===== config.mk =====
export PLATFORM = asap7
export DESIGN_NAME = ffm_pow
export DESIGN_NICKNAME = d
export VERILOG_FILES = /design/src/rtl/fe_pkg.sv /design/src/rtl/ffm_pow.sv
export SDC_FILE = /design/constraint.sdc
export NUM_CORES = 2
export LEC_CHECK = 0
export CAP_MARGIN = 40
export CORE_AREA = 2 2 41.8 42
export CORNER = BC
export CTS_CLUSTER_SIZE = 8
export DETAILED_ROUTE_END_ITERATION = 10
export DIE_AREA = 0 0 43.8 44
export DONT_BUFFER_PORTS = 1
export MAX_ROUTING_LAYER = M5
export PLACE_DENSITY = 0.58
export SYNTH_ARGS = -nofsm -noshare
export SYNTH_HDL_FRONTEND = slang
export SYNTH_SLANG_ARGS = --single-unit
export TNS_END_PERCENT = 1

===== constraint.sdc =====
# times in ps, capacitances in fF
create_clock -name clk -period 200 [get_ports clk]
set_clock_uncertainty 15 [all_clocks]
set_input_delay 10 -clock clk [delete_from_list [all_inputs] [get_ports clk]]
set_output_delay 10 -clock clk [all_outputs]
set_load 1 [all_outputs]

===== src/rtl/fe_pkg.sv =====
// Shared Curve25519 field definitions: element width, the prime, the
// default inversion exponent, an MSB-index helper and the state encoding
// of the exponentiation controller.
package fe_pkg;

    localparam int FE_WIDTH = 255;

    // p = 2^255 - 19
    localparam logic [FE_WIDTH-1:0] FE_P =
        255'h7fffffffffffffff_ffffffffffffffff_ffffffffffffffff_ffffffffffffffed;

    // p - 2: Fermat exponent, x^(p-2) = x^-1 mod p
    localparam logic [FE_WIDTH-1:0] FE_P_MINUS_2 =
        255'h7fffffffffffffff_ffffffffffffffff_ffffffffffffffff_ffffffffffffffeb;

    typedef enum logic [2:0] {
        ST_IDLE,
        ST_SQR_REQ,
        ST_SQR_WAIT,
        ST_MUL_REQ,
        ST_MUL_WAIT,
        ST_DONE
    } pow_state_t;

    // Index of the most significant set bit; 0 when exp is 0 or 1.
    function automatic int fe_msb_index(input logic [FE_WIDTH-1:0] exp);
        int msb;
        msb = 0;
        for (int i = 0; i < FE_WIDTH; i++) begin
            if (exp[i]) msb = i;
        end
        return msb;
    endfunction

endpackage


===== src/rtl/ffm_pow.sv =====
// Left-to-right square-and-multiply exponentiation x^EXP mod p for the
// Curve25519 field. All arithmetic is delegated to an external ffm
// multiplier through the mul_* handshake; this block only sequences it.
// Optional feature macro: FFM_POW_OPCNT_EN adds the op_count output
// (number of multiplier operations issued by the last exponentiation).
module ffm_pow
    import fe_pkg::*;
#(
    parameter int               WIDTH = FE_WIDTH,
    parameter logic [WIDTH-1:0] EXP   = WIDTH'(FE_P_MINUS_2)
) (
    input  logic             clk,
    input  logic             rst,
    input  logic             start,
    input  logic [WIDTH-1:0] x,
    output logic [WIDTH-1:0] result,
    output logic             valid,
    output logic             busy,
    output logic             mul_start,
    output logic [WIDTH-1:0] mul_a,
    output logic [WIDTH-1:0] mul_b,
    input  logic [WIDTH-1:0] mul_result,
    input  logic             mul_valid
`ifdef FFM_POW_OPCNT_EN
    ,
    output logic [15:0]      op_count
`endif
);

    // Position of the leading exponent bit; it is consumed by acc <= x.
    localparam logic [7:0] TOP      = 8'(fe_msb_index(FE_WIDTH'(EXP)));
    localparam logic       EXP_ZERO = (EXP == '0);

    pow_state_t       state_reg, state_next;
    logic [WIDTH-1:0] acc_reg, acc_next;
    logic [WIDTH-1:0] x_reg, x_next;
    logic [7:0]       idx_reg, idx_next;
    logic [WIDTH-1:0] result_reg;
    logic             valid_reg;

    // State and datapath registers; result/valid are published the cycle
    // after DONE so both appear together.
    always_ff @(posedge clk or negedge rst) begin
        if (!rst) begin
            state_reg  <= ST_IDLE;
            acc_reg    <= '0;
            x_reg      <= '0;
            idx_reg    <= '0;
            result_reg <= '0;
            valid_reg  <= 1'b0;
        end else begin
            state_reg <= state_next;
            acc_reg   <= acc_next;
            x_reg     <= x_next;
            idx_reg   <= idx_next;
            valid_reg <= (state_reg == ST_DONE);
            if (state_reg == ST_DONE) begin
                result_reg <= acc_reg;
            end
        end
    end

    // Next-state logic and multiplier request decode. Operands are driven
    // from acc/x_reg through the whole wait state, and acc only changes on
    // the mul_valid edge, so they stay stable for the multiplier.
    always_comb begin
        state_next = state_reg;
        acc_next   = acc_reg;
        x_next     = x_reg;
        idx_next   = idx_reg;
        mul_start  = 1'b0;
        mul_a      = '0;
        mul_b      = '0;
        case (state_reg)
            ST_IDLE: begin
                if (start) begin
                    x_next   = x;
                    acc_next = x;
                    if (EXP_ZERO) begin
                        acc_next   = WIDTH'(1);
                        state_next = ST_DONE;
                    end else if (TOP == 8'd0) begin
                        state_next = ST_DONE;
                    end else begin
                        idx_next   = TOP - 8'd1;
                        state_next = ST_SQR_REQ;
                    end
                end
            end
            ST_SQR_REQ: begin
                mul_start  = 1'b1;
                mul_a      = acc_reg;
                mul_b      = acc_reg;
                state_next = ST_SQR_WAIT;
            end
            ST_SQR_WAIT: begin
                mul_a = acc_reg;
                mul_b = acc_reg;
                if (mul_valid) begin
                    acc_next = mul_result;
                    if (EXP[idx_reg]) begin
                        state_next = ST_MUL_REQ;
                    end else if (idx_reg == 8'd0) begin
                        state_next = ST_DONE;
                    end else begin
                        idx_next   = idx_reg - 8'd1;
                        state_next = ST_SQR_REQ;
                    end
                end
            end
            ST_MUL_REQ: begin
                mul_start  = 1'b1;
                mul_a      = acc_reg;
                mul_b      = x_reg;
                state_next = ST_MUL_WAIT;
            end
            ST_MUL_WAIT: begin
                mul_a = acc_reg;
                mul_b = x_reg;
                if (mul_valid) begin
                    acc_next = mul_result;
                    if (idx_reg == 8'd0) begin
                        state_next = ST_DONE;
                    end else begin
                        idx_next   = idx_reg - 8'd1;
                        state_next = ST_SQR_REQ;
                    end
                end
            end
            ST_DONE: begin
                state_next = ST_IDLE;
            end
            default: begin
                state_next = ST_IDLE;
            end
        endcase
    end

    assign result = result_reg;
    assign valid  = valid_reg;
    // Busy covers the whole run including the cycle valid is shown.
    assign busy   = (state_reg != ST_IDLE) || valid_reg;

`ifdef FFM_POW_OPCNT_EN
    logic [15:0] op_count_reg;

    // Operation counter: restarts on accept, stops moving once idle.
    always_ff @(posedge clk or negedge rst) begin
        if (!rst) begin
            op_count_reg <= '0;
        end else if (state_reg == ST_IDLE && start) begin
            op_count_reg <= '0;
        end else if (mul_start) begin
            op_count_reg <= op_count_reg + 16'd1;
        end
    end

    assign op_count = op_count_reg;
`endif

endmodule


==> results by group <==
Timing
  • Min Tclk post-route: 353 ps
  • Fmax: 2830 MHz
  • Setup violations, final: 1603
  • Worst-Margin Slew: 439 ps
  • Crit share post-route: 177%
  • Final slew viol count: 212
  • Final WS setup: -153 ps
  • Slew HR: -37.0%
  • RSZ-0062 raised after global routing: true
  • Worst hold slack: -56.8 ps
  • Hold Fails Final Rpt: 510

Synth
  • Mean Syn Cell Area: 0.147 um^2
  • Most frequent cell after synthesis: DFFASRHQNx1
  • Post-synthesis sequential area ratio: 50.3%
  • Syn Inst Count: 3977
  • #FFs+latches synth: 777
  • Synthesis Warnings: 1
  • Area leader, netlist: DFFASRHQNx1
  • Yosys cell types: 33
  • Mapped cell area: 585 um^2
  • Main synth FF type: DFFASRHQNx1
  • Async SR Flop Fraction: 100%
  • Synth top cells by count: DFFASRHQNx1 (777), INVx1 (522), NAND2x1 (517), NOR2x1 (513), AOI21x1 (259)
  • Largest cells by area after synthesis: DFFASRHQNx1 (50%), NAND2x1 (7.7%), NOR2x1 (7.7%), OAI22x1 (6.4%), AOI21x1 (5.2%)
  • Synth top area share: 50.3%

Power
  • Max rail drop VDD: 0.0184 V
  • P per Cell Area: 54600 nW/um^2
  • P_leak: 445 nW
  • Total power: 47.0 mW

Floorplanning
  • Initial core utilization: 37.1%
  • Rows: 147
  • Core ar.: 1580 um^2
  • Die Height: 44 um
  • Die ar.: 1930 um^2
  • I/O pin count: 1282
  • Die width: 43.8 um

GRT
  • Vias in the first global route: 41900
  • GRT Total Usage: 16.1%
  • First-pass GRT wire length: 28.8 mm
  • Largest net degree at the start of global routing: 171
  • Grt ovf: 0

Clock network
  • Sink Count: 777
  • CTS buffer count: 107
  • Htree depth: 3
  • Clk pin slew, worst setup/hold paths: 8 ps
  • Max clock buf depth: 3
  • Root Buffer: BUFx8
  • CTS tree: done
  • Worst-skew pair later-pin latency: 90 ps

Detailed routing
  • Avg WL per Cell: 3.03 um
  • Routed WL: 22.9 mm
  • ANT nets after route: 0
  • Drt first pass iters: 4
  • Number of remaining DRC errors: 0
  • Via density: 7.31
  • DR vias: 55300
  • Initial DRC Count: 1262

Place
  • Buffers on Ports: 0
  • Placed cell areas: 639 um^2
  • DP HPWL: 15.7 mm
  • Routability congestion estimate: 0.697

Flow run
  • Max-Cap Viols: 0

Min path
  • Min-delay src: mul_result[74]
  • HP Class: in2reg

Worst setup path
  • CP endpoint kind: async pin
  • WP data required: 287 ps
  • Crit path kind: in2async
  • CP arrival: 440 ps
  • Worst Path Max Fanout: 151
  • Setup crit start kind: input pin
  • Reg2reg start: state_reg[2]
  • CP Launch Point: rst

Run status
  • Failing checks: negative hold slack, max-slew violations, negative setup slack
  • Outcome: complete, but fails checks

Layout
  • Area of the multi-input gates: 244 um^2
  • Sequential Area: 295 um^2
  • Number of diodes: 0
  • Area grow syn2layout: 47.1%
  • Total Nets Final: 7702
  • Layout cell share with drive strength beyond 1: 46.3%
  • Final Cell Area: 861 um^2
  • Fillers: 6986
-- repair_timing --
action | CTS | global route
hold buffers | 1043 | 1264
setup buffers | 7 | 33
pin swaps | 11 | 56
gates cloned | 1 | 15
endpoints found under the setup margin | 1286 | 1551
endpoints found under the hold margin | 980 | 511
-- routing by layer --
layer  vias to the layer above  global-route usage (%)  part of all wire, %  routed length [um]
M1                       18600                       -                    -                   -
M2                       30000                    25.4                   29                6760
M3                        5572                    24.0                   47               10800
M4                        1125                    7.07                   17                3860
M5                           0                    4.48                  6.4                1460
M6                           0                       -                    0                   0
M7                           -                       -                    0                   0
-- power breakdown --
group	internal [mW]	total [mW]	switching, mW	leakage (nW)
combinational	11.0	25.2	14.1	317
sequential	10.6	14.2	3.53	92.7
clock	4.87	7.68	2.80	35.4
total	26.5	47.0	20.5	445
-- worst paths after layout --
| path | end | slack (ps) | depth (start not counted) |
|---|---|---|---|
| setup / recovery | acc_reg[17] | -153 | 9 |
| hold / removal | acc_reg[74] | -57 | 5 |
| setup reg to reg | acc_reg[247] | -68 | 9 |
| hold reg to reg | result[229] | 31 | 2 |
| max in group clk | mul_b[90] | -114 | 7 |
| min in group asynchronous | x_reg[147] | 9 | 8 |
-- placed cells by master (no fill, tap or decap), drive strengths merged --
cell and n:
XNOR2 2, OA211 255, AO22 1, AOI21 259, INV 525, CKINVDC 6, AO21 259, AOI22 5
AND3 8, TIEHI 777, NAND2 518, OR4 1, XOR2 3, NOR3 1, AND2 9, OAI21 2
AOI211 1, OR3 8, OAI22 256, OR2 2, BUF 2749, NOR2 513, OA21 256, AND5 2
DFFASRHQN 777
-- cells by family (layout without fill, tap and decap cells) --
family,Yosys count,after routing,share of synthesized area [%]
AO/OA/AOI/OAI,1294,1294,25.2
other,1,777,0.00747
flip-flops,777,777,50.3
XOR/XNOR,5,5,0.139
AND/OR/NAND/NOR,1062,1062,15.9
buffers and inverters,838,3280,8.41
-- metrics by stage --
stage	setup WS [ps]	setup TNS (ps)	hold slack, ps	std cells	util [%]
3_5_place_dp	-40.7	-34446	-12.6	5086	40.5
4_1_cts	-127	-80838	-90.6	6253	47.9
6_report	-153	-109039	-56.8	7563	54.6
2_1_floorplan	-15.5	-6090	-21.9	4753	-
5_1_grt	-130	-108900	-66.0	7563	54.6
3_3_place_gp	-39.7	-33979	-11.7	5086	40.5
-- area by class of cell --
class	count	area share, %
tap	368	1.25
sequential	777	34.2
clock buffer	108	3.84
tie	777	3.95
clock inverter	8	0.381
inverter	523	2.67
timing repair buffer	2641	25.4
multi-input combinational	2361	28.4
-- worst max-delay path: stages --
cell	delay, ps
BUFx2	10
BUFx2	12
BUFx2	12
BUFx2	12
BUFx8	15
BUFx2	13
BUFx4f	16
BUFx24	24
BUFx24	66
Power figures use the tool's default switching activity.
